<file path="src/rtl/pin_verifier_pkg.sv">
// Shared types and constants for the PIN-entry verifier.
package pin_verifier_pkg;

  localparam int STATE_W = 3;

  typedef enum logic [STATE_W-1:0] {
    IDLE  = 3'd0,
    ENTRY = 3'd1,
    CHECK = 3'd2,
    HOLD  = 3'd3,
    LOCK  = 3'd4
  } state_t;

  localparam logic [7:0] DEFAULT_PASSKEY = 8'b10100101;

  function automatic int maxInt(input int a, input int b);
    return (a > b) ? a : b;
  endfunction

endpackage

</file>
<file path="src/rtl/pin_verifier_hold_timer.sv">
// Loadable down-counter shared by the result-hold and lockout phases.
// done is high in the cycle the loaded count has run down to zero.
module hold_timer #(
  parameter int W = 8
) (
  input  logic         clk,
  input  logic         reset,
  input  logic         load,
  input  logic [W-1:0] load_val,
  output logic         busy,
  output logic         done
);

  logic [W-1:0] r_count;
  logic         r_busy;

  // A fresh load always wins over the expiry of the previous interval.
  always_ff @(posedge clk or posedge reset) begin
    if (reset) begin
      r_count <= '0;
      r_busy  <= 1'b0;
    end else if (load) begin
      r_count <= load_val;
      r_busy  <= 1'b1;
    end else if (r_busy) begin
      if (r_count == '0) r_busy  <= 1'b0;
      else               r_count <= r_count - 1'b1;
    end
  end

  assign busy = r_busy;
  assign done = r_busy && (r_count == '0);

endmodule

</file>
<file path="src/rtl/pin_verifier.sv">
// PIN-entry verifier: collects PIN_LEN digits, compares with PASSKEY, holds the result.
// Define LOCKOUT_EN to enable lockout after MAX_TRIES consecutive failures.
module pin_verifier
  import pin_verifier_pkg::*;
#(
  parameter int                          DIGIT_W     = 2,
  parameter int                          PIN_LEN     = 4,
  parameter logic [DIGIT_W*PIN_LEN-1:0]  PASSKEY     = (DIGIT_W*PIN_LEN)'(DEFAULT_PASSKEY),
  parameter int                          HOLD_CYCLES = 50_000_000,
  parameter int                          MAX_TRIES   = 3,
  parameter int                          LOCK_CYCLES = 500_000_000
) (
  input  logic                          clk,
  input  logic                          reset,
  input  logic [DIGIT_W-1:0]            digit,
  input  logic                          submit,
  input  logic                          clear,
  output logic                          waiting,
  output logic                          correct,
  output logic                          incorrect,
  output logic                          locked,
  output logic [$clog2(PIN_LEN+1)-1:0]  digits_in,
  output logic                          bug
);

  localparam int W     = DIGIT_W * PIN_LEN;
  localparam int CNT_W = $clog2(PIN_LEN + 1);
  localparam int TMAX  = maxInt(HOLD_CYCLES, LOCK_CYCLES);
  localparam int TW    = (TMAX > 1) ? $clog2(TMAX) : 1;

  localparam logic [TW-1:0]    HOLD_LOAD = TW'(HOLD_CYCLES - 1);
  localparam logic [CNT_W-1:0] LAST_IDX  = CNT_W'(PIN_LEN - 1);

  state_t           r_state;
  logic [W-1:0]     r_shift;
  logic [CNT_W-1:0] r_digits;
  logic             r_waiting;
  logic             r_correct;
  logic             r_incorrect;
  logic             r_bug;
  logic             w_timerLoad;
  logic [TW-1:0]    w_timerVal;
  logic             w_timerBusy;
  logic             w_timerDone;
  logic             w_timerExpired;
  logic [W-1:0]     w_nextShift;

  assign w_nextShift    = (r_shift << DIGIT_W) | W'(digit);
  assign w_timerExpired = w_timerDone || !w_timerBusy;

`ifdef LOCKOUT_EN
  localparam int               FAIL_W    = $clog2(MAX_TRIES + 1);
  localparam logic [TW-1:0]    LOCK_LOAD = TW'(LOCK_CYCLES - 1);
  localparam logic [FAIL_W-1:0] FAIL_MAX = FAIL_W'(MAX_TRIES);

  logic [FAIL_W-1:0] r_failCnt;
  logic              r_locked;
  logic              w_goLock;

  assign w_goLock = (r_failCnt == FAIL_MAX);
  assign locked   = r_locked;

  // The timer is reloaded on the CHECK cycle and again at the HOLD-to-LOCK handover.
  always_comb begin
    w_timerLoad = 1'b0;
    w_timerVal  = HOLD_LOAD;
    if (r_state == CHECK) begin
      w_timerLoad = 1'b1;
    end else if (r_state == HOLD && w_timerExpired && w_goLock) begin
      w_timerLoad = 1'b1;
      w_timerVal  = LOCK_LOAD;
    end
  end
`else
  assign locked      = 1'b0;
  assign w_timerLoad = (r_state == CHECK);
  assign w_timerVal  = HOLD_LOAD;
`endif

  hold_timer #(.W(TW)) u_timer (
    .clk      (clk),
    .reset    (reset),
    .load     (w_timerLoad),
    .load_val (w_timerVal),
    .busy     (w_timerBusy),
    .done     (w_timerDone)
  );

  always_ff @(posedge clk or posedge reset) begin
    if (reset) begin
      r_state     <= IDLE;
      r_shift     <= '0;
      r_digits    <= '0;
      r_waiting   <= 1'b1;
      r_correct   <= 1'b0;
      r_incorrect <= 1'b0;
      r_bug       <= 1'b0;
`ifdef LOCKOUT_EN
      r_failCnt   <= '0;
      r_locked    <= 1'b0;
`endif
    end else begin
      case (r_state)
        IDLE, ENTRY: begin
          if (clear) begin
            r_shift  <= '0;
            r_digits <= '0;
            r_state  <= IDLE;
          end else if (submit) begin
            r_shift <= w_nextShift;
            if (r_digits == LAST_IDX) begin
              r_digits  <= '0;
              r_waiting <= 1'b0;
              r_state   <= CHECK;
            end else begin
              r_digits <= r_digits + 1'b1;
              r_state  <= ENTRY;
            end
          end
        end
        CHECK: begin
          if (r_shift == PASSKEY) begin
            r_correct <= 1'b1;
`ifdef LOCKOUT_EN
            r_failCnt <= '0;
`endif
          end else begin
            r_incorrect <= 1'b1;
`ifdef LOCKOUT_EN
            r_failCnt <= r_failCnt + 1'b1;
`endif
          end
          r_state <= HOLD;
        end
        HOLD: begin
          if (w_timerExpired) begin
            r_correct   <= 1'b0;
            r_incorrect <= 1'b0;
            r_shift     <= '0;
`ifdef LOCKOUT_EN
            if (w_goLock) begin
              r_locked <= 1'b1;
              r_state  <= LOCK;
            end else begin
              r_waiting <= 1'b1;
              r_state   <= IDLE;
            end
`else
            r_waiting <= 1'b1;
            r_state   <= IDLE;
`endif
          end
        end
`ifdef LOCKOUT_EN
        LOCK: begin
          if (w_timerExpired) begin
            r_locked  <= 1'b0;
            r_failCnt <= '0;
            r_waiting <= 1'b1;
            r_state   <= IDLE;
          end
        end
`endif
        default: begin
          r_bug       <= 1'b1;
          r_shift     <= '0;
          r_digits    <= '0;
          r_correct   <= 1'b0;
          r_incorrect <= 1'b0;
          r_waiting   <= 1'b1;
          r_state     <= IDLE;
        end
      endcase
    end
  end

  assign waiting   = r_waiting;
  assign correct   = r_correct;
  assign incorrect = r_incorrect;
  assign digits_in = r_digits;
  assign bug       = r_bug;

endmodule

</file>
<file path="config.mk">
export PLATFORM = asap7
export DESIGN_NAME = pin_verifier
export DESIGN_NICKNAME = d
export VERILOG_FILES = /design/src/rtl/pin_verifier_pkg.sv /design/src/rtl/pin_verifier_hold_timer.sv /design/src/rtl/pin_verifier.sv
export SDC_FILE = /design/constraint.sdc
export NUM_CORES = 1
export LEC_CHECK = 0
export BUFFER_PORTS_ARGS = -buffer_cell BUFx2_ASAP7_75t_R
export CAP_MARGIN = 20
export CELL_PAD_IN_SITES_DETAIL_PLACEMENT = 1
export CELL_PAD_IN_SITES_GLOBAL_PLACEMENT = 2
export CORE_UTILIZATION = 46
export CORNER = WC
export DETAILED_ROUTE_END_ITERATION = 8
export PLACE_DENSITY_LB_ADDON = 0.1
export SYNTH_ARGS = -nofsm -noshare
export SYNTH_HDL_FRONTEND = slang
export SYNTH_SLANG_ARGS = --single-unit
</file>
<file path="constraint.sdc">
# times in ps, capacitances in fF
create_clock -name clk -period 1000 [get_ports clk]
set_clock_uncertainty 20 [all_clocks]
set_input_delay 100 -clock clk [delete_from_list [all_inputs] [get_ports clk]]
set_output_delay 100 -clock clk [all_outputs]
set_load 1 [all_outputs]
</file>
==> run_results.csv, run 1 <==
group,metric,value,unit
synthesis,yosys_register_bits,46,
finish,syn_to_final_growth,11.9,%
drt,routedWlPerCell,1.88,um
placed_design,io_buffers,11,
timing,drv_slew,0,
synthesis,synth_comb_area_leader,"simple AND/OR/NAND/NOR gates",
die,placementRows,33,
cts,cts_tree,"built",
drt,first_pass_iters,4,
pwr,power.share.switching,40.2,%
synthesis,synth_area,39.0,um2
outcome,status,"finished, final reports clean",
die,fp.dieW,11.2,um
placed_design,dp.cells,379,
drt,via_count,2624,
synthesis,syn_avg_cell_area,0.147,um2
drt,routed_via_density,6.78,
finish,drive_gt1_share,26.8,%
die,dieHeight,11.2,um
timing,slew_headroom,38.5,%
finish,fill_cells,586,
timing,fin_tns_setup,0,ps
timing,finalSetupViolCount,0,
critical_path,crit_arrival,551,ps
pwr,seqPwrFrac,46.1,%
synthesis,synthSimpleGateAreaFrac,25.8,%
hold_path,holdPathStages,2,
global_route,overflow,0,
synthesis,yosysSeqAreaShare,44.7,%
pwr,vdd_ir_drop_max,952,uV
drt,drt_iter0_markers,69,
synthesis,syn-instance-count,265,
finish,layout.cells.non_filler,387,
pwr,clockPowerShare,18.5,%
placed_design,dpl_cell_area,43.0,um2
critical_path,critPathKind,"register to register",
cts,cts_buffers,5,
cts,cts_setup_buffers,0,
finish,nets,326,
drt,drc,0,
cts,root_buffer,"BUFx2",
critical_path,reg2reg_depth,5,
timing,worstMarginPinSlew,197,ps
job,maxCapViolCount,0,
hold_path,hp-class,"primary input to register",
global_route,grt_pass1_wl,1.20,mm
timing,hold_viol,0,
die,start_util,47.9,%
cts,cts-htree-levels,2,
cts,numClockSinks,46,
synthesis,synth_compound_area_share,20.2,%
cts,hold_buffers,0,
pwr,p_int,0.0635,mW
global_route,grt_max_degree,30,
synthesis,synth_xor_xnor_area_share,3.29,%
pwr,power.leakage,443,nW
critical_path,crit_path_start_kind,"register",
synthesis,synth_fa_ha_area_share,0,%
global_route,grt.total_usage,7.49,%
placed_design,dp_hpwl,527,um
timing,rsz0062_at_grt,"false",
pwr,p_switching,0.0430,mW
global_route,grt_pass1_vias,2517,
synthesis,yosys.cell_types.count,36,
placed_design,gp_congestion,0.530,
drt,drt_wl_total,726,um
die,ioPinCount,14,
drt,ant_nets,0,
timing,min_period,511,ps
critical_path,cp_data_required_time,1040,ps
finish,antenna_cells,0,
cts,cts_buffer_depth,2,
finish,final_area,43.6,um2
cts,post_cts_resized,0,
critical_path,cp-end-kind,"register",
timing,period_share,51.1,%
pwr,power_density,2450,nW/um2
cts,clock_latency,86,ps
cts,clkTransAtPathRegs,69,ps
pwr,power.share.combinational,35.5,%
timing,fmax,1.96,GHz
synthesis,yosysWarnings,1,
critical_path,path_max_fanout,9,
die,die_area,126,um2
die,core,81.3,um2
[final cells by class]
| cell class | count | area [um2] | share of cell area (%) |
|---|---|---|---|
| Timing Repair Buffer | 13 | 0.948 | 2.17 |
| Clock buffer | 5 | 0.365 | 0.836 |
| Inverter | 31 | 1.37 | 3.14 |
| Sequential cell | 46 | 17.4 | 40.0 |
| Tie cell | 48 | 2.10 | 4.82 |
| Tap cell | 66 | 1.92 | 4.41 |
| Multi-Input combinational cell | 175 | 19.2 | 44.0 |
| Clock inverter | 3 | 0.248 | 0.569 |
[per-layer routing]
metal  vias up  wire, um  track usage (%)
M6           0         0                0
M3          93       362             14.9
M7           -         0                0
M1         994         -                -
M5           0        21             2.26
M2        1517       309             18.1
M4          20        33             1.30
[metrics by stage]
stage               utilization (%)  hold WS [ps]  power, mW  setup WS, ps
finish                         53.6          7.96      0.107           489
global route                   53.6          1.38      0.112           476
CTS                            53.6          3.91      0.108           492
detailed placement             52.9          61.8     0.0886           503
global placement               52.9          63.9     0.0879           510
floorplan                         -          58.6     0.0830           554
[cell usage after synthesis]
master,n,area share [%]
AND3x1,19,4.3
AND4x2,2,0.60
XOR2x2,3,1.2
AOI21x1,10,3.0
OR3x1,5,1.1
TIEHIx1,1,0.11
AND4x1,17,4.5
NOR2x1,4,0.90
AND3x4,1,0.52
AOI22x1,1,0.37
OR3x2,1,0.26
OA21x2,14,3.7
AND2x2,10,2.2
TIELOx1,1,0.11
AO31x2,1,0.60
OA22x2,2,0.75
AND5x1,2,0.60
AOI211x1,1,0.45
DFFASRHQNx1,46,45
OA211x2,11,3.3
OR4x1,1,0.26
BUFx2,9,1.7
OR5x1,3,0.90
OAI21x1,9,2.7
INVx1,31,3.5
XNOR2x2,5,2.1
AO21x2,8,2.1
AO21x1,12,2.7
AND3x2,1,0.26
BUFx3,1,0.22
NAND3x1,4,1.6
NAND2x1,23,5.2
OA31x2,1,0.56
AND5x2,3,2.2
NOR2x2,1,0.37
BUFx6f,1,0.37
[path summary, 6_finish.rpt]
check / start / slack (ps) / endpoint
worst min-delay path: submit / 8 / waiting
worst min register to register: u_timer.r_count[6] / 61 / u_timer.r_count[6]
max in group asynchronous: reset / 730 / waiting
worst max-delay path: u_timer.r_count[3] / 489 / r_shift[5]
min in group asynchronous: reset / 29 / u_timer.r_count[9]
worst max register to register: u_timer.r_count[3] / 489 / r_shift[5]
[power groups by stage]
| stage | Combinational [mW] | Sequential [mW] | Clock (mW) |
|---|---|---|---|
| after detailed placement | 0.0382 | 0.0505 | 0 |
| final | 0.0380 | 0.0493 | 0.0197 |
| after CTS | 0.0383 | 0.0493 | 0.0203 |
| after global routing | 0.0403 | 0.0501 | 0.0216 |
| after floorplan | 0.0353 | 0.0477 | 0 |
| after global placement | 0.0377 | 0.0502 | 0 |
[sequential cells by signal (all words and copies together), names as in the netlist]
name	cells
correct	1
digits_in	3
incorrect	1
r_shift	8
r_state	2
u_timer.busy	1
u_timer.r_count	29
waiting	1
[kinds of logic after synthesis]
logic type | count (synthesis)
flops | 46
other cells | 2
xor+xnor | 8
compound gates | 70
buf+inv | 42
simple gates | 97
[worst max-delay path, cell delays in order (launching register included)]
cell and delay [ps]:
DFFASRHQNx1 125, AND4x1 105, AND3x4 70, AND5x2 86, OA211x2 52, AO21x2 25
[layout by cell type, fill, tap and decap left out]
cell	instances
TIEHIx1	46
OAI21x1	9
AO21x2	8
OA21x2	14
AOI22x1	1
DFFASRHQNx1	46
INVx3	1
AND3x1	19
AOI21x1	10
XNOR2x2	5
AND5x2	3
OA22x2	2
AND3x4	1
AND3x2	1
XOR2x2	3
OA31x2	1
NAND2x1	23
NAND3x1	4
OR5x1	3
NOR2x1	4
AND5x1	2
AND4x2	2
AND2x2	10
OR4x1	1
AO31x2	1
AND4x1	17
OR3x2	1
OR3x1	5
NOR2x2	1
TIELOx1	2
OA211x2	11
INVx2	1
AOI211x1	1
INVx4	2
INVx1	30
BUFx2	18
AO21x1	12
No activity file was read; power rests on OpenSTA's default activity.
==> inputs of run 2 (changes only) <==
Settings changed: ABC_AREA set to 1, CORE_UTILIZATION 46 to 38.
Clock period 1000 ps to 425 ps, I/O delays scaled along.
==> run 2 against run 1 <==
The run now ends with setup timing unresolved. Critical path depth up 4. Area after synthesis grew 7.8%. Register-to-register slack worse by 520 ps. Core utilization decreased by 2.1 points. Final cell count up 38%. Largest cell class unchanged. Highest routed layer unchanged.
==> run_results.csv, run 2 <==
group,metric,value,unit
cts,clkTransAtPathRegs,78,ps
synthesis,yosys.area.top_type,"DFFASRHQNx1",
finish,syn_to_final_growth,31.8,%
synthesis,synth_flop_cell,"DFFASRHQNx1",
cts,cts-htree-levels,2,
critical_path,crit_arrival,497,ps
critical_path,rr_startpoint,"u_timer.r_count[17]",
die,core,107,um2
pwr,p_int,0.206,mW
die,die_area,157,um2
drt,via_count,2981,
outcome,failed_checks,"setup timing",
pwr,power,0.360,mW
synthesis,syn-instance-count,307,
critical_path,critPathKind,"register to register",
drt,routedWlPerCell,1.53,um
critical_path,reg2reg_depth,9,
cts,root_buffer,"BUFx2",
timing,hold_viol,0,
placed_design,io_buffers,11,
placed_design,dp_hpwl,622,um
job,maxCapViolCount,0,
timing,min_period,454,ps
timing,drv_slew,0,
critical_path,startpoint,"u_timer.r_count[17]",
finish,final_cell_mix,"BUFx2 (94), DFFASRHQNx1 (46), TIEHIx1 (46)",
placed_design,post-place-ws,-32.5,ps
synthesis,syn_avg_cell_area,0.137,um2
cts,cts_tree,"built",
synthesis,synth_commonest_cells,"NAND2x1 (50), DFFASRHQNx1 (46), INVx1 (39), OAI21x1 (32), NOR2x1 (27)",
cts,cts_buffer_depth,2,
pwr,power.share.switching,42.5,%
timing,finalSetupViolCount,42,
die,ioPinCount,14,
cts,cts_buffers,5,
global_route,grt_pass1_wl,1.41,mm
critical_path,r2r_slack,-29,ps
critical_path,crit_path_start_kind,"register",
finish,antenna_cells,0,
pwr,power.share.combinational,52.1,%
synthesis,yosysSeqAreaShare,41.5,%
timing,period_share,107,%
drt,drc,0,
drt,routed_via_density,5.57,
drt,ant_nets,0,
pwr,clockPowerShare,14.2,%
pwr,power.leakage,663,nW
pwr,power_density,6500,nW/um2
critical_path,cp-end-kind,"register",
cts,numClockSinks,46,
finish,nets,464,
global_route,overflow,0,
timing,setup_ws,-29.2,ps
outcome,status,"finished, violations left",
drt,first_pass_iters,4,
critical_path,setup.worst_path.end,"u_timer.r_count[21]",
hold_path,hp-class,"primary input to async pin",
finish,mostFrequentLayoutCell,"BUFx2",
synthesis,yosys-top-cells-area,"DFFASRHQNx1 (42%), NAND2x1 (10%), OAI21x1 (8.9%)",
die,start_util,39.1,%
pwr,vdd_ir_drop_max,2910,uV
synthesis,yosysWarnings,1,
timing,rsz0062_at_grt,"true",
global_route,grt_pass1_vias,3043,
finish,final_core_util,51.5,%
timing,whs,15.3,ps
synthesis,synth_top_area_share,41.5,%
cts,clock_latency,90,ps
die,fp.dieW,12.5,um
drt,drt_iter0_markers,25,
pwr,p_switching,0.153,mW
finish,fill_cells,787,
pwr,seqPwrFrac,33.7,%
drt,drt_wl_total,818,um
die,placementRows,38,
finish,drive_gt1_share,36.4,%
critical_path,timing.rr.end,"u_timer.r_count[21]",
finish,top_register,"u_timer.r_count",
global_route,grt.total_usage,7.04,%
synthesis,async_flop_share,100,%
placed_design,gp_congestion,0.521,
timing,fmax,2.20,GHz
synthesis,yosys_register_bits,46,
critical_path,path_max_fanout,8,
finish,largest_reg_flops,29,
synthesis,yosys.cell_types.count,27,
global_route,grt_max_degree,28,
timing,slew_headroom,40.2,%
synthesis,synth_area,42.0,um2
synthesis,yosysMostFrequentCell,"NAND2x1",
timing,worstMarginPinSlew,191,ps
die,dieHeight,12.5,um
critical_path,cp_data_required_time,468,ps
## run 2: logic make-up (layout without fill, tap and decap cells)
kind of cell	Yosys count	in the layout	synth area share, %
simple gates	137	137	31.7
compound gates	66	66	17.1
buf+inv	50	156	7.15
flops	46	46	41.5
xor+xnor	6	6	2.29
other cells	2	48	0.208
## run 2: layout make-up
class	instances	area, um2	area share (%)
inverter	40	1.85	3.34
clock inverter	3	0.306	0.553
tie	48	2.10	3.79
sequential	46	17.4	31.5
multi-input combinational	209	22.4	40.4
clock buffer	5	0.365	0.658
timing repair buffer	108	8.73	15.8
tap	76	2.22	4.00
## run 2: worst min path at each step
stage          slack, ps  depth (start not counted)      from          to
6_report              15                          4     reset  r_shift[7]
5_1_grt                8                          4    submit  r_state[0]
4_1_cts               11                          4    submit  r_state[0]
3_5_place_dp          63                          3  digit[0]  r_shift[0]
3_3_place_gp          62                          3  digit[0]  r_shift[0]
2_1_floorplan         34                          2  digit[0]  r_shift[0]
## run 2: critical path: stages (launching register included)
cell,delay (ps)
DFFASRHQNx1,127
NAND2x2,28
NOR2x1,23
NAND2x1,28
NOR2x1,26
AOI21x1,42
BUFx3,54
NAND3x1,27
AND2x2,37
OAI21x1,12
## run 2: metal layers
metal,vias to the layer above,global-route usage (%),wire length [um]
M3,61,15.7,443
M4,10,1.80,35
M5,0,1.67,13
M2,1679,14.9,325
M1,1231,-,-
M6,0,0,0
M7,-,0,0
## run 2: repair_timing
item                       in CTS  in global routing
resized for setup              26                  6
setup buffers                  11                  4
hold endpoints to repair       31                  0
pin swaps                      14                  4
setup endpoints to repair      42                 43
hold buffers                   12                  0
## run 2: power groups by stage
stage	Sequential [mW]	Clock [mW]	Combinational (mW)
2_1_floorplan	0.133	0	0.121
3_5_place_dp	0.124	0	0.165
5_1_grt	0.123	0.0557	0.199
4_1_cts	0.122	0.0527	0.185
3_3_place_gp	0.124	0	0.164
6_report	0.121	0.0511	0.188
## run 2: stage by stage
| step | instances | TNS, ps | area, um2 |
|---|---|---|---|
| 3_3_place_gp | 501 | -437 | 51.4 |
| 4_1_cts | 532 | -966 | 55.0 |
| 6_report | 535 | -854 | 55.4 |
| 3_5_place_dp | 501 | -655 | 51.4 |
| 5_1_grt | 535 | -1712 | 55.4 |
| 2_1_floorplan | 353 | -2415 | 44.1 |
==> inputs of run 3 (changes only) <==
Settings changed: CORE_MARGIN set to 2.
==> run 3 against run 2 <==
The run still ends with setup timing unresolved. Routed wire length increased by 2.2%. Sequential power about the same. Sequential cell count unchanged. Clock power decreased by 5.5%. Power decreased by 2.8%. Sequential share of layout area decreased by 0.62 points. Global-route usage decreased by 2.1 points. Critical path depth unchanged. Combinational power decreased by 4%. Setup slack got worse by 6.5 ps. Final cell count increased by 1.7%. Critical path type unchanged.
==> run_results.csv, run 3 (synthesized netlist as in run 2, its figures left out) <==
group,metric,value,unit
global_route,grt_max_degree,23,
cts,cts_buffer_depth,2,
critical_path,crit_arrival,501,ps
timing,period_share,108,%
placed_design,gp_congestion,0.536,
cts,cts_tree,"built",
cts,clkTransAtPathRegs,73,ps
die,start_util,39.3,%
timing,drv_slew,0,
die,die_area,211,um2
drt,ant_nets,0,
die,fp.dieW,14.5,um
cts,clock_latency,89,ps
global_route,grt_pass1_wl,1.38,mm
global_route,m4_usage,1.59,%
drt,drt_iter0_markers,28,
cts,numClockSinks,46,
placed_design,io_buffers,11,
drt,routed_via_density,5.58,
drt,via_count,3035,
job,maxCapViolCount,0,
finish,antenna_cells,0,
finish,syn_to_final_growth,34.5,%
timing,hold_viol,0,
drt,routedWlPerCell,1.54,um
finish,final_cell_mix,"BUFx2 (92), NAND2x1 (46), DFFASRHQNx1 (46), TIEHIx1 (46), INVx1 (35)",
timing,finalSetupViolCount,42,
timing,rsz0062_at_grt,"true",
global_route,use_m2,10.2,%
timing,setup_ws,-35.6,ps
die,dieHeight,14.5,um
cts,cts_buffers,5,
critical_path,crit_path_start_kind,"register",
cts,root_buffer,"BUFx2",
outcome,status,"finished, violations left",
die,placementRows,38,
cts,cts-htree-levels,2,
pwr,vdd_ir_drop_max,2060,uV
drt,drt_wl_total,836,um
finish,mostFrequentLayoutCell,"BUFx2",
timing,worstMarginPinSlew,144,ps
finish,largest_reg_flops,29,
finish,drive_gt1_share,37.4,%
critical_path,critPathKind,"register to register",
timing,slew_headroom,54.9,%
placed_design,post-place-ws,-28.6,ps
outcome,failed_checks,"setup timing",
finish,nets,473,
drt,first_pass_iters,3,
critical_path,cp_data_required_time,466,ps
timing,fin_tns_setup,-957,ps
critical_path,r2r_slack,-36,ps
finish,top_register,"u_timer.r_count",
hold_path,hp-class,"primary input to async pin",
critical_path,path_max_fanout,17,
die,core,107,um2
die,ioPinCount,14,
global_route,overflow,0,
global_route,grt.total_usage,4.94,%
placed_design,dp_hpwl,642,um
global_route,use_m3,10.9,%
timing,fmax,2.17,GHz
global_route,grt_pass1_vias,3078,
drt,drc,0,
timing,min_period,461,ps
pwr,power.leakage,710,nW
timing,whs,5.20,ps
pwr,power_density,6200,nW/um2
global_route,top_usage_layer,"M3",
critical_path,cp-end-kind,"register",
-- run 3: cell types whose count changed in the layout (fill, tap and decap cells not counted), sizes merged --
| cell | delta |
|---|---|
| BUF | +9 |
-- run 3: metal layers --
layer  wire, um  vias to the layer above  part of all wire, %
M1            -                     1249                    -
M2          326                     1710                   39
M3          452                       64                   54
M4           43                       12                  5.1
M5           13                        0                  1.6
M6            0                        0                    0
M7            0                        -                    0
-- run 3: stage by stage --
stage          utilization, %  area, um2  total power [mW]  std cells
5_1_grt                  52.8       56.5             0.366        544
4_1_cts                  51.3       54.9             0.345        535
3_3_place_gp             48.4       51.7             0.289        505
3_5_place_dp             48.4       51.7             0.290        505
6_report                 52.8       56.5             0.350        544
2_1_floorplan               -       44.1             0.254        353
-- run 3: path summary, 6_finish.rpt --
| kind | endpoint | depth (start not counted) | startpoint |
|---|---|---|---|
| setup / recovery | r_shift[1] | 9 | u_timer.r_count[8] |
| hold / removal | u_timer.r_count[2] | 4 | reset |
| setup reg to reg | r_shift[1] | 9 | u_timer.r_count[8] |
| hold reg to reg | correct | 1 | correct |
| max in group asynchronous | u_timer.r_count[23] | 5 | reset |
| min in group clk | r_shift[0] | 5 | digit[0] |
-- run 3: layout make-up --
class	instances	area [um2]
clock buffer	5	0.365
clock inverter	3	0.248
fill	803	50.4
inverter	40	1.88
multi-input combinational	209	22.3
sequential	46	17.4
tap	76	2.22
tie	48	2.10
timing repair buffer	117	9.93
-- run 3: what timing repair did --
item,CTS,global route
setup buffers,14,9
resized for setup,25,23
hold endpoints to repair,25,1
hold buffers,9,1
pin swaps,23,26
gates cloned,0,0
setup endpoints to repair,40,43
-- run 3: worst max-delay path: stages (launching register included) --
cell         delay, ps
DFFASRHQNx1        112
NAND2x1             36
NOR2x1              33
NAND2x2             30
NOR2x2              22
AOI21x1             48
OA21x2              56
BUFx12f             33
NAND2x1             21
OAI21x1             14
-- run 3: power breakdown --
part	internal, mW	total (mW)	leakage, nW	switching [mW]
Combinational	0.0826	0.180	590	0.0972
Sequential	0.109	0.121	111	0.0126
Clock	0.0127	0.0483	8.60	0.0356
Total	0.204	0.350	710	0.145
